<file path="src/rtl/cond_unit.sv">
// cond_unit
// Conditional-execution unit for the multi-cycle ARM datapath. It holds
// NUM_BANKS banked NZCV flag registers and evaluates the 4-bit condition
// field against the selected bank. It latches the result (CondEx) for the
// rest of the instruction and gates the PC, register-file, memory and flag
// write enables. An IT-style sequencer can override the condition field for
// up to IT_MAX following instructions.
//
// Ports
//   clk        in   clock, rising edge
//   reset      in   synchronous active-high reset
//   Cond       in   [3:0] instruction condition field
//   ALUFlags   in   [3:0] {N,Z,C,V} from the ALU
//   FlagW      in   [1:0] bit1: write N,Z  bit0: write C,V
//   BankSel    in   [BS_W-1:0] flag bank for evaluation and write
//   CondLatch  in   capture the evaluated condition into CondEx
//   PCS/RegW/MemW in ungated write requests
//   NextPC     in   unconditional PC write
//   InstrDone  in   retire strobe, advances the IT slot
//   ITStart    in   load an IT block (ITCond, ITLen, ITPattern)
//   CondEx     out  registered condition result
//   PCWrite/RegWrite/MemWrite out gated enables
//   Flags      out  [3:0] NZCV of the selected bank
//   ITActive   out  IT block in progress
module cond_unit #(
    parameter int NUM_BANKS = 2,
    parameter int IT_MAX    = 4,
    localparam int BS_W     = (NUM_BANKS > 1) ? $clog2(NUM_BANKS) : 1
) (
    input  logic            clk,
    input  logic            reset,
    input  logic [3:0]      Cond,
    input  logic [3:0]      ALUFlags,
    input  logic [1:0]      FlagW,
    input  logic [BS_W-1:0] BankSel,
    input  logic            CondLatch,
    input  logic            PCS,
    input  logic            RegW,
    input  logic            MemW,
    input  logic            NextPC,
    input  logic            InstrDone,
    input  logic            ITStart,
    input  logic [3:0]      ITCond,
    input  logic [1:0]      ITLen,
    input  logic [3:0]      ITPattern,
    output logic            CondEx,
    output logic            PCWrite,
    output logic            RegWrite,
    output logic            MemWrite,
    output logic [3:0]      Flags,
    output logic            ITActive
);

    localparam logic [1:0] LEN_MAX = 2'(IT_MAX - 1);

    typedef enum logic {
        IT_IDLE,
        IT_ACTIVE
    } it_state_e;

    it_state_e       it_state_q;
    logic [1:0]      it_slot_q;
    logic [1:0]      it_len_q;
    logic [3:0]      it_cond_q;
    logic [3:0]      it_pat_q;
    logic            cond_ex_q;
    logic            cond_ex_d;
    logic [3:0]      bank_q [NUM_BANKS];

    logic [BS_W-1:0] bank_idx;
    logic [3:0]      sel_flags;
    logic [3:0]      eff_cond;
    logic [1:0]      it_len_clamped;

    function automatic logic eval_cond(input logic [3:0] c, input logic [3:0] f);
        logic n, z, cf, v;
        {n, z, cf, v} = f;
        case (c)
            4'h0:    eval_cond = z;
            4'h1:    eval_cond = ~z;
            4'h2:    eval_cond = cf;
            4'h3:    eval_cond = ~cf;
            4'h4:    eval_cond = n;
            4'h5:    eval_cond = ~n;
            4'h6:    eval_cond = v;
            4'h7:    eval_cond = ~v;
            4'h8:    eval_cond = cf & ~z;
            4'h9:    eval_cond = ~cf | z;
            4'hA:    eval_cond = (n == v);
            4'hB:    eval_cond = (n != v);
            4'hC:    eval_cond = ~z & (n == v);
            4'hD:    eval_cond = z | (n != v);
            default: eval_cond = 1'b1;   // AL and the unconditional space
        endcase
    endfunction

    // Out-of-range bank selects alias to bank 0.
    always_comb begin
        bank_idx = '0;
        if (32'(BankSel) < NUM_BANKS) begin
            bank_idx = BankSel;
        end
    end

    assign sel_flags = bank_q[bank_idx];

    // Inside an IT block the stored pattern picks the then/else condition.
    // An else slot inverts bit 0, except for 111x which must stay "always".
    always_comb begin
        eff_cond = Cond;
        if (it_state_q == IT_ACTIVE) begin
            eff_cond = it_cond_q;
            if (!it_pat_q[it_slot_q] && (it_cond_q[3:1] != 3'b111)) begin
                eff_cond = {it_cond_q[3:1], ~it_cond_q[0]};
            end
        end
    end

    assign it_len_clamped = (ITLen > LEN_MAX) ? LEN_MAX : ITLen;

    always_comb begin
        cond_ex_d = cond_ex_q;
        if (CondLatch) begin
            cond_ex_d = eval_cond(eff_cond, sel_flags);
        end
    end

    always_ff @(posedge clk) begin
        if (reset) begin
            cond_ex_q <= 1'b0;
        end else begin
            cond_ex_q <= cond_ex_d;
        end
    end

    // Flag writes are qualified by the CondEx already held, not the value
    // being latched in the same cycle.
    always_ff @(posedge clk) begin
        if (reset) begin
            for (int unsigned b = 0; b < NUM_BANKS; b++) begin
                bank_q[b] <= '0;
            end
        end else begin
            if (FlagW[1] && cond_ex_q) begin
                bank_q[bank_idx][3:2] <= ALUFlags[3:2];
            end
            if (FlagW[0] && cond_ex_q) begin
                bank_q[bank_idx][1:0] <= ALUFlags[1:0];
            end
        end
    end

    // IT sequencer; ITStart wins over a same-cycle InstrDone.
    always_ff @(posedge clk) begin
        if (reset) begin
            it_state_q <= IT_IDLE;
            it_slot_q  <= '0;
            it_len_q   <= '0;
            it_cond_q  <= '0;
            it_pat_q   <= '0;
        end else if (ITStart) begin
            it_state_q <= IT_ACTIVE;
            it_slot_q  <= '0;
            it_len_q   <= it_len_clamped;
            it_cond_q  <= ITCond;
            it_pat_q   <= ITPattern;
        end else if ((it_state_q == IT_ACTIVE) && InstrDone) begin
            if (it_slot_q == it_len_q) begin
                it_state_q <= IT_IDLE;
                it_slot_q  <= '0;
            end else begin
                it_slot_q  <= it_slot_q + 2'd1;
            end
        end
    end

    assign CondEx   = cond_ex_q;
    assign PCWrite  = (PCS & cond_ex_q) | NextPC;
    assign RegWrite = RegW & cond_ex_q;
    assign MemWrite = MemW & cond_ex_q;
    assign Flags    = sel_flags;
    assign ITActive = (it_state_q == IT_ACTIVE);

endmodule

</file>
<file path="config.mk">
export PLATFORM = ihp-sg13g2
export DESIGN_NAME = cond_unit
export DESIGN_NICKNAME = d
export VERILOG_FILES = /design/src/rtl/cond_unit.sv
export SDC_FILE = /design/constraint.sdc
export NUM_CORES = 1
export LEC_CHECK = 0
export BUFFER_PORTS_ARGS = -buffer_cell sg13g2_buf_2
export CORE_UTILIZATION = 53
export CTS_CLUSTER_SIZE = 5
export DETAILED_ROUTE_END_ITERATION = 10
export PLACE_DENSITY = 0.81
export RECOVER_POWER = 100
export SETUP_SLACK_MARGIN = 0.5
export SLEW_MARGIN = 20
export SYNTH_ARGS = -nofsm -noshare
export SYNTH_HDL_FRONTEND = slang
export SYNTH_SLANG_ARGS = --single-unit
</file>
<file path="constraint.sdc">
create_clock -name clk -period 1.8 [get_ports clk]
set_clock_uncertainty 0.05 [all_clocks]
set_input_delay 0.09 -clock clk [delete_from_list [all_inputs] [get_ports clk]]
set_output_delay 0.09 -clock clk [all_outputs]
set_load 0.05 [all_outputs]
</file>
==> summary.txt, run 1 <==
STA
  • Fmax: 751.4 MHz
  • Tcrit/Tclk final: about three quarters
  • Max-fanout violation count: 0
  • Slew HR: between 90 and 100%
  • Max Slew Vio Count: 0
  • Post-Route Setup TNS: 0 ns
  • Final Hold Fails: 0
  • RSZ-0062 raised after global routing: true
  • Finish-stage setup viols: 0
  • Post-layout min period: ~1.3 ns
  • Hold slack: 0.006083 ns
  • Tightest Pin Transition: 0.2464 ns
  • Final worst slack: ~0.47 ns

Layout
  • Area taken by multi-input logic gates: 0.001207 mm²
  • Layout cell share with drive strength beyond 1: 16.97%
  • ANT cells: 0
  • Storage element area: 0.001080 mm²
  • FILL cells: roughly 220
  • # nets final: 247
  • Area Growth Syn to Fin: 28.53%

Logic synthesis
  • Cell area after synthesis: 0.002353 mm²
  • Most instantiated cells after synthesis: 22 x dfrbpq_1, 19 x nand2_1, 17 x a21oi_1
  • Synth Instances: 141
  • XOR/XNOR Fraction of Synth Area: approximately 4.3%
  • Largest area contributor in the netlist: dfrbpq_1
  • Yosys Warn Count: 1
  • Compound-Gate Fraction of Synth Area: 9.943%
  • Syn_area_per_cell: 16.69 µm²
  • Most instantiated library cell after synthesis: dfrbpq_1
  • Synth top area cells: dfrbpq_1 46%, mux2_1 9.3%, a21oi_1 6.6%, nand2_1 5.9%, nand2b_1 4.2%
  • Register bit count reported by yosys: 22
  • Simple-gate portion of the synthesized area: 23.67%
  • Yosys top cell area share: 45.80%
  • Post-synth top flop: dfrbpq_1
  • Largest family of logic cells by synthesized area: simple AND/OR/NAND/NOR gates
  • Sequential element share of the synthesized area: 45.80%
  • Multiplexer share of the synthesized area: 13.34%
  • Yosys cell types: 29

CTS
  • Clk root buf: buf_2
  • CTS Buf Count: 5
  • Clock sinks: 22
  • H-Tree Depth: 2
  • Clock latency on the worst-skew pair: approximately 0.2 ns
  • Longest Clk Path Bufs: 2
  • CTS tree: done
  • CTS clk-pin slew, worst paths: about 0.070 ns

Critical path
  • FF-to-FF Start: it_slot_q[0]$_SDFFE_PP0P_
  • Critical Path AT: roughly 1.4 ns
  • FF-to-FF setup slack: 0.47 ns
  • Reg2Reg Depth: 6
  • Crit Path Class: flop to flop
  • Startpoint class of the critical path: flop
  • Crit. End Element: flop
  • Crit path max fanout: 3
  • RR Endpoint: CondEx$_SDFFE_PP0P_
  • Worst path required time: 1.83 ns

Drt
  • DRT iter0 DRCs: slightly below 60
  • Final ANT Viol Nets: 0
  • Overall routed net length: slightly below 5 mm
  • Vias per Instance: about 5.7
  • Via count: 1241
  • Routed wire per std cell: 22.45 µm
  • Initial DRT Pass Iterations: 4
  • DRC: 0

Floorplan
  • Well-Tap Cells: 0
  • Initial core utilization: approximately 55%
  • DIE HEIGHT: approximately 100 µm
  • # IOs: 39
  • Core Footprint: 0.004257 mm²
  • Die area: 0.01033 mm²
  • Die width: 101.6 µm
  • Rows: 17

Run status
  • Status: finished, final reports clean

Global route
  • GR Overflow Total: 0
  • Largest net degree at the start of global routing: 9
  • Gr usage total: 6.955%
  • First-pass GRT wire length: 7.970 mm
  • Vias in the first global route: 1262
  • Antenna violations before repair: 0

Min path
  • Hold_sp: ITPattern[0]
  • Hold depth: 3
  • WHS Endpoint: it_pat_q[0]$_SDFFE_PP0P_
  • Hold Path Class: input pin to flop

Place
  • Post-Place Worst Slack: 0.4539 ns
  • Post-DP HPWL: 3.878 mm
  • Final GP Congestion: 0.4865
  • IO Port Bufs: 38

Power
  • Leakage: between 0.08 and 0.09 µW
  • Max VDD drop: around 2700 µV
  • PwrDens: 335.2 mW/mm²

Run
  • MaxCap Viol Count: 0
## registers in the layout, summed over array words and instances (netlist names)
signal and cells:
CondEx 1, it_slot_q 2, it_cond_q 4, bank_q 8
it_pat_q 4, it_len_q 2, ITActive 1
## worst max-delay path by stage
stage	startpoint	end	slack [ns]	cells after the start
final	it_slot_q[0]$_SDFFE_PP0P_	CondEx$_SDFFE_PP0P_	0.47	6
after global routing	it_slot_q[0]$_SDFFE_PP0P_	CondEx$_SDFFE_PP0P_	0.38	6
after CTS	it_slot_q[0]$_SDFFE_PP0P_	CondEx$_SDFFE_PP0P_	0.50	6
after detailed placement	it_slot_q[0]$_SDFFE_PP0P_	CondEx$_SDFFE_PP0P_	0.45	6
after global placement	it_slot_q[0]$_SDFFE_PP0P_	CondEx$_SDFFE_PP0P_	0.51	6
after floorplan	ITActive$_SDFFE_PP0P_	CondEx$_SDFFE_PP0P_	0.53	7
## per-layer routing
layer / global-route usage, % / part of all wire [%] / wire length (µm) / vias to the layer above
Metal1: - / - / - / 639
Metal2: 19.59 / 57 / 2812 / 548
Metal3: 9.188 / 37 / 1801 / 50
Metal4: 0.6106 / 5.6 / 276 / 4
Metal5: 0 / 0.082 / 4 / -
## power breakdown
group	internal, µW	switching [µW]
Sequential	680	12.4
Combinational	74.1	76.6
Clock	65.1	106
## cells by family after synthesis
kind of cell / after synthesis
buf+inv: 9
compound gates: 24
xor+xnor: 7
other cells: 1
mux: 15
flops: 22
simple gates: 63
## through the flow
| stage | total power (µW) | area (µm²) | instances | utilization [%] |
|---|---|---|---|---|
| 3_5_place_dp | 845.0 | 2852 | 200 | 67.01 |
| 6_report | 1014 | 3025 | 218 | 71.06 |
| 2_1_floorplan | 796.2 | 2509 | 162 | - |
| 3_3_place_gp | 837.1 | 2852 | 200 | 67.01 |
| 4_1_cts | 1014 | 2979 | 214 | 69.99 |
| 5_1_grt | 1054 | 3025 | 218 | 71.06 |
## critical path, stage by stage (launching register included)
cell	delay [ns]
dfrbpq_1	0.22
mux4_1	0.25
or4_1	0.20
and3_1	0.11
mux2_1	0.13
or4_1	0.21
o21ai_1	0.04
## cells in the final DEF (no fill, tap or decap), drive strengths merged
cell type	n
a221oi	1
or4	2
and3	2
a21oi	17
or2	1
dfrbpq	22
nand2	19
xor2	4
buf	54
dlygate4sd3	6
or3	1
nand3b	1
nand3	8
o21ai	2
nor4	1
and2	4
a22oi	2
mux2	13
xnor2	3
nand2b	11
tiehi	22
nor2b	6
mux4	2
nand4	1
inv	5
a21o	2
nor2	6
## layout make-up
type                       count  share of cell area [%]
clock buffer                   6                   1.740
sequential                    22                   35.69
timing repair buffer          54                   16.50
clock inverter                 2                  0.3599
inverter                       3                  0.5399
tie                           22                   5.279
multi-input combinational    109                   39.89
## repair_timing
item	4_1_cts	5_1_grt
gates resized for setup	1	0
cloned	0	0
hold buffers	2	4
endpoints found under the setup margin	1	1
endpoints found under the hold margin	2	4
setup buffers	4	0
Note: power is estimated with default switching activity, not from simulation.
==> inputs of run 2 (changes only) <==
Settings changed: ABC_AREA set to 1, CORE_UTILIZATION 53 to 47, PLACE_DENSITY 0.81 to 0.76.
Clock period 1.8 ns to 1.2 ns, I/O delays scaled along.
==> run 2 against run 1 <==
  * Synthesized cell count rose by 17%
  * Sequential power up 50%
  * The flow now finishes with violations (negative setup slack)
  * Setup slack worse by 0.47 ns
  * Via count rose by 12%
  * Cell count increased by 25%
  * Design area is 21% higher
  * Core utilization is 7.0 points higher
  * Largest power group unchanged
  * Combinational power up 120%
  * Worst hold slack improved by 0.019 ns
  * Synthesized area is 2.9% lower
==> summary.txt, run 2 <==
Run status
  • Status: finished with violations
  • Failing checks: negative setup slack

Logic synthesis
  • Compound-Gate Fraction of Synth Area: 16.03% (+6.1 points)
  • Yosys Warn Count: 1 (unchanged)
  • Post-synth top flop: dfrbpq_1
  • Sequential element share of the synthesized area: 47.14% (+1.3 points)
  • Most instantiated library cell after synthesis: inv_1
  • Syn_area_per_cell: 13.86 µm² (-17%)
  • Largest family of logic cells by synthesized area: simple AND/OR/NAND/NOR gates
  • Yosys top cell area share: 47.14% (+1.3 points)
  • Cell area after synthesis: 0.002286 mm² (-2.9%)
  • Register bit count reported by yosys: 22 (unchanged)
  • XOR/XNOR Fraction of Synth Area: 2.540% (-1.8 points)
  • Largest area contributor in the netlist: dfrbpq_1
  • Synth top area cells: dfrbpq_1 47%, nand3_1 9.9%, o21ai_1 8.7%, a21oi_1 6.7%, inv_1 6.4%
  • Yosys cell types: 17 (-41%)
  • Multiplexer share of the synthesized area: 0.8730% (-12 points)
  • Simple-gate portion of the synthesized area: 23.65% (about the same)
  • Most instantiated cells after synthesis: 27 x inv_1, 25 x nand3_1, 22 x dfrbpq_1, 22 x o21ai_1, 19 x nand2_1
  • Synth Instances: 165 (+17%)

Place
  • Placed Cells: 232 (+16%)
  • Final GP Congestion: 0.4742 (-2.5%)
  • IO Port Bufs: 38 (unchanged)
  • Post-Place Worst Slack: 0.01092 ns (-0.4430 ns)
  • Post-DP HPWL: 3.358 mm (-13%)

CTS
  • Clock sinks: 22 (unchanged)
  • CTS Buf Count: 5 (unchanged)
  • Clk root buf: buf_2
  • Clock latency on the worst-skew pair: 0.21 ns (about the same)
  • H-Tree Depth: 2 (unchanged)
  • CTS tree: done
  • CTS clk-pin slew, worst paths: 0.07 ns (about the same)
  • Longest Clk Path Bufs: 2 (unchanged)

Critical path
  • Crit Path Class: flop to flop
  • Crit path top cell by count: nand3_1
  • Critical Path AT: 1.24 ns (-0.12 ns)
  • Worst path required time: 1.24 ns (-0.59 ns)
  • Crit. End Element: flop
  • Max stage delay on crit path: 0.26 ns (about the same)
  • Startpoint class of the critical path: flop
  • Crit path max fanout: 7 (+4)
  • Slowest cell on the critical path: dfrbpq_2
  • Critical Path, Cell by Cell: buf_1, nor2_1, a21oi_2, nand2_2, nand2b_1, nand2_1, nor2_2, nand3_1, nand3_1, nand3_1, a21oi_1

Floorplan
  • Initial core utilization: 48.61% (-6.7 points)
  • Core Footprint: 0.004703 mm² (+10%)
  • Die area: 0.01097 mm² (+6.2%)
  • Die width: 104.7 µm (+3.1%)
  • Rows: 18 (+1)
  • Well-Tap Cells: 0 (unchanged)
  • DIE HEIGHT: 104.7 µm (+3.1%)
  • # IOs: 39 (unchanged)

Layout
  • Most common cell after layout, fill and taps aside: buf_2
  • Layout cell share with drive strength beyond 1: 31.87% (+15 points)
  • Non-filler cells in the finished layout: 273 (+25%)
  • Biggest regs: bank_q (8), it_cond_q (4), it_pat_q (4)
  • ANT cells: 0 (unchanged)
  • Commonest non-fill, non-tap cells in the layout: 42 x buf_2, 25 x nand3_1, 24 x inv_1, 22 x tiehi, 22 x o21ai_1
  • Area Growth Syn to Fin: 60.48%
  • Max reg flops: 8 (unchanged)
  • FILL cells: 210 (-3.7%)
  • # nets final: 303 (+23%)
  • Reg with most FFs: bank_q
  • Storage element area: 0.001089 mm² (+0.84%)
  • Area taken by multi-input logic gates: 0.001052 mm² (-13%)

Global route
  • First-pass GRT wire length: 7.920 mm (-0.63%)
  • Antenna violations before repair: 0 (unchanged)
  • Gr usage total: 6.580% (-0.37 points)
  • GR Overflow Total: 0 (unchanged)
  • Largest net degree at the start of global routing: 9 (unchanged)
  • Vias in the first global route: 1341 (+6.3%)

Drt
  • Final ANT Viol Nets: 0 (unchanged)
  • Vias per Instance: 5.114 (-10%)
  • DRT iter0 DRCs: 85 (+44%)
  • Overall routed net length: 5.522 mm (+13%)
  • Via count: 1396 (+12%)
  • DRC: 0 (unchanged)
  • Routed wire per std cell: 20.23 µm (-9.9%)
  • Initial DRT Pass Iterations: 4 (unchanged)

STA
  • Slew HR: 92.01% (+1.8 points)
  • Fmax: 830.9 MHz (+11%)
  • RSZ-0062 raised after global routing: true
  • Max Slew Vio Count: 0 (unchanged)
  • Finish-stage setup viols: 1 (+1)
  • Tightest Pin Transition: 0.2005 ns (-0.04600 ns)
  • Tcrit/Tclk final: 100.3% (+26 points)
  • Post-layout min period: 1.203 ns (-0.1274 ns)
  • Final worst slack: -0.003481 ns (-0.4726 ns)
  • Hold slack: 0.02493 ns (+0.01884 ns)
  • Final Hold Fails: 0 (unchanged)
  • Max-fanout violation count: 0 (unchanged)

Power
  • Max VDD drop: 5327 µV (+95%)
  • Reg power frac: 63.9% (-4.4 points)
  • P_sw: 342.3 µW (+76%)
  • Leakage: 0.09680 µW (+7.9%)
  • Tot Pwr: 1633 µW (+61%)
  • Sw Ratio: 20.96% (+1.7 points)
  • P_int: 1291 µW (+58%)
  • Logic gate share of total power: 20.5% (+5.6 points)
  • Clock power frac: 15.7% (-1.2 points)
  • PwrDens: 445.2 mW/mm² (+33%)

Min path
  • Hold Path Class: input pin to flop

Run
  • MaxCap Viol Count: 0 (unchanged)
[run 2: timing repair]
| item | CTS | global route |
|---|---|---|
| resized for setup | 23 | 37 |
| pin swaps | 11 | 9 |
| setup buffers | 11 | 7 |
| hold buffers | 14 | 2 |
| endpoints found under the hold margin | 17 | 2 |
| setup endpoints to repair | 21 | 21 |
[run 2: logic make-up (layout without fill, tap and decap cells)]
kind of cell / after synthesis / after routing
AND/OR/NAND/NOR: 65 / 65
other: 1 / 22
AO/OA/AOI/OAI: 40 / 40
flip-flops: 22 / 22
buffers and inverters: 32 / 119
multiplexers: 1 / 1
XOR/XNOR: 4 / 4
[run 2: power groups by stage]
stage / clock, µW / combinational [µW] / sequential [µW]
2_1_floorplan: 0 / 134 / 1060
3_3_place_gp: 0 / 203 / 1060
3_5_place_dp: 0 / 206 / 1060
4_1_cts: 255 / 259 / 1040
5_1_grt: 284 / 366 / 1040
6_report: 256 / 334 / 1040
[run 2: metal layers]
metal	up-vias	GRT usage [%]	wire, µm
Metal2	608	18.30	3308
Metal5	-	0	0
Metal3	35	9.118	1940
Metal4	2	0.1346	272
Metal1	751	-	-
[run 2: through the flow]
stage,TNS [ns],utilization (%),area [µm²]
after CTS,0,70.25,3304
after floorplan,-0.2351,-,2455
after global placement,0,60.07,2825
after global routing,-0.1474,78.01,3669
after detailed placement,0,60.07,2825
final,-0.003481,78.01,3669
[run 2: layout make-up]
type	count	area share [%]
multi-input combinational	110	28.68
sequential	22	29.67
clock inverter	2	0.2967
tie	22	4.352
timing repair buffer	85	31.40
inverter	27	4.352
clock buffer	5	1.236
[run 2: worst paths after layout]
kind | startpoint | endpoint | slack (ns) | cells past startpoint
max | ITActive$_SDFFE_PP0P_ | CondEx$_SDFFE_PP0P_ | -0.003 | 11
min | ITStart | ITActive$_SDFFE_PP0P_ | 0.02 | 3
max reg2reg | ITActive$_SDFFE_PP0P_ | CondEx$_SDFFE_PP0P_ | -0.003 | 11
min reg2reg | bank_q[1][2]$_SDFFCE_PN0P_ | bank_q[1][2]$_SDFFCE_PN0P_ | 0.25 | 2
[run 2: critical path: cells and delay by family (launching register included)]
family,cells,cell delay [ns]
compound gates,2,0.16
flops,1,0.26
buf+inv,1,0.09
simple gates,8,0.54
==> inputs of run 3 (changes only) <==
Settings changed: PLACE_DENSITY 0.76 to 0.79.
==> run 3 against run 2 <==
  * The flow still finishes with violations (negative setup slack)
  * First-iteration DRC count decreased by 33%
  * Critical path depth unchanged
  * Global-route usage increased by 0.14 points
  * Combinational power decreased by 10%
  * Non-clock buffer count decreased by 6
  * Core utilization decreased by 5.4 points
  * Sequential cell count unchanged
  * Register-to-register slack got worse by 0.02 ns
  * Critical path type unchanged
==> summary.txt, run 3 (same netlist as run 2, synthesis figures left out) <==
CTS
  • CTS tree: done
  • Clock latency on the worst-skew pair: 0.19 ns (-0.02 ns)
  • Clk root buf: buf_2
  • Clock sinks: 22 (unchanged)
  • CTS Buf Count: 5 (unchanged)
  • Longest Clk Path Bufs: 2 (unchanged)
  • CTS clk-pin slew, worst paths: 0.07 ns (about the same)
  • H-Tree Depth: 2 (unchanged)

Drt
  • Metal2 WL: 3.001 mm (-9.3%)
  • Initial DRT Pass Iterations: 4 (unchanged)
  • Overall routed net length: 5.331 mm (-3.5%)
  • Routed wire per std cell: 19.89 µm (-1.7%)
  • DRT iter0 DRCs: 57 (-33%)
  • Vias per Instance: 5.142 (+0.55%)
  • Via count: 1378 (-1.3%)
  • Metal4 Wirelength: 228 µm (-16%)
  • DRC: 0 (unchanged)
  • Metal3 wire length: 2.101 mm (+8.3%)
  • Final ANT Viol Nets: 0 (unchanged)

Critical path
  • WP buf/inv: 2 (+1)
  • Crit. End Element: flop
  • Max stage delay on crit path: 0.23 ns (-0.03 ns)
  • CP delay by family, top: compound AO/OA/AOI/OAI gates
  • Crit path max fanout: 6 (-1)
  • Crit. Startpoint: ITActive$_SDFFE_PP0P_
  • Crit Path Class: flop to flop
  • Critical Path AT: 1.26 ns (+0.02 ns)
  • Slowest cell on the critical path: dfrbpq_2
  • Startpoint class of the critical path: flop
  • Critical Path, Cell by Cell: buf_1, nor2_1, a21oi_2, a21oi_1, o21ai_1, nand2_1, buf_1, a21oi_2, nor3_2, nor2b_1, a21oi_1
  • FF-to-FF Start: ITActive$_SDFFE_PP0P_
  • Worst path required time: 1.24 ns (about the same)

Place
  • Placed Cells: 230 (-0.86%)
  • Final GP Congestion: 0.4737 (-0.11%)
  • Placement-stage cell area: 0.002811 mm² (-0.51%)
  • Post-DP HPWL: 3.694 mm (+10%)
  • Post-Place Worst Slack: 0.003967 ns (-0.006957 ns)
  • IO Port Bufs: 38 (unchanged)

STA
  • Finish-stage setup viols: 1 (unchanged)
  • Max Slew Vio Count: 0 (unchanged)
  • Tcrit/Tclk final: 101.9% (+1.6 points)
  • Final Hold Fails: 0 (unchanged)
  • Final worst slack: -0.02251 ns (-0.01903 ns)
  • Tightest Pin Transition: 0.2318 ns (+0.03134 ns)
  • Hold slack: 0.002186 ns (-0.02274 ns)
  • RSZ-0062 raised after global routing: true
  • Max-fanout violation count: 0 (unchanged)
  • Fmax: 818.0 MHz (-1.6%)
  • Post-layout min period: 1.223 ns (+0.01903 ns)
  • Slew HR: 90.76% (-1.2 points)

Floorplan
  • Initial core utilization: 48.61% (unchanged)
  • DIE HEIGHT: 104.7 µm (unchanged)
  • Die width: 104.7 µm (unchanged)
  • # IOs: 39 (unchanged)
  • Die area: 0.01097 mm² (unchanged)
  • Well-Tap Cells: 0 (unchanged)
  • Core Footprint: 0.004703 mm² (unchanged)
  • Rows: 18 (unchanged)

Run status
  • Failing checks: negative setup slack
  • Status: finished with violations

Layout
  • ANT cells: 0 (unchanged)
  • Non-filler cells in the finished layout: 268 (-1.8%)
  • Layout cell share with drive strength beyond 1: 26.87% (-5.0 points)
  • Biggest regs: bank_q (8), it_cond_q (4), it_pat_q (4)
  • Area Growth Syn to Fin: 49.29%
  • Max reg flops: 8 (unchanged)
  • FILL cells: 233 (+11%)
  • Commonest non-fill, non-tap cells in the layout: 36 x buf_2, 31 x buf_1, 25 x nand3_1, 24 x inv_1
  • # nets final: 297 (-2.0%)
  • Most common cell after layout, fill and taps aside: buf_2
  • Reg with most FFs: bank_q
  • Cell area after layout: 0.003413 mm² (-7.0%)

Power
  • Leakage: 0.1030 µW (+6.4%)
  • Max VDD drop: 7161 µV (+34%)
  • PwrDens: 467.5 mW/mm² (+5.0%)
  • Tot Pwr: 1596 µW (-2.3%)

Min path
  • Hold_sp: ALUFlags[2]
  • Hold Path Class: input pin to flop

Global route
  • Vias in the first global route: 1376 (+2.6%)
  • GR Overflow Total: 0 (unchanged)
  • Gr usage total: 6.724% (+0.14 points)
  • Antenna violations before repair: 0 (unchanged)
  • First-pass GRT wire length: 8.186 mm (+3.4%)
  • Largest net degree at the start of global routing: 9 (unchanged)

Run
  • MaxCap Viol Count: 0 (unchanged)
==> run 3: cell count changes in the layout (fill, tap and decap cells not counted), sizes merged <==
| cell | previous run | this run |
|---|---|---|
| buf | 74 | 75 |
| dlygate4sd3 | 16 | 10 |
==> run 3: power by group <==
| group | switching (µW) | internal, µW |
|---|---|---|
| Combinational | 156 | 143 |
| Sequential | 16.0 | 1030 |
| Clock | 156 | 97.6 |
==> run 3: worst paths after layout <==
check                                to  slack, ns  cells after the start
max                 CondEx$_SDFFE_PP0P_      -0.02                     11
min reg2reg  bank_q[1][2]$_SDFFCE_PN0P_       0.25                      2
max reg2reg         CondEx$_SDFFE_PP0P_      -0.02                     11
min          bank_q[1][2]$_SDFFCE_PN0P_      0.002                      3
==> run 3: layout make-up <==
cell class / count / area (µm²) / area share [%]
Clock buffer: 6 / 52.62 / 1.542
Timing Repair Buffer: 79 / 894.5 / 26.21
Clock inverter: 2 / 10.89 / 0.3190
Sequential cell: 22 / 1089 / 31.90
Tie cell: 22 / 159.7 / 4.678
Multi-Input combinational cell: 110 / 1051 / 30.78
Inverter: 27 / 156.0 / 4.572
==> run 3: per-stage QoR <==
step           TNS [ns]  util (%)
2_1_floorplan   -0.2351         -
3_3_place_gp          0     59.76
3_5_place_dp          0     59.76
4_1_cts               0     68.90
5_1_grt         -0.1439     72.57
6_report       -0.02251     72.57
==> run 3: per-layer routing <==
metal	global-route usage (%)	vias up	share of wire (%)
Metal5	0	-	0
Metal4	0.2243	0	4.3
Metal3	9.719	34	39
Metal2	18.08	610	56
Metal1	-	734	-
==> run 3: worst reg2reg max path, delay by kind of cell (launching register included) <==
kind,cells,stage delay (ns)
and+or+nand+nor,4,0.27
DFF,1,0.23
AOI/OAI and AO/OA,5,0.34
buffers and inverters,2,0.24
==> run 3: what timing repair did <==
action / in CTS / in global routing
pin swaps: 13 / 12
gates cloned: 0 / 0
hold buffers: 9 / 1
setup endpoints to repair: 21 / 21
hold endpoints to repair: 10 / 1
gates resized for setup: 20 / 27
setup buffers: 15 / 5
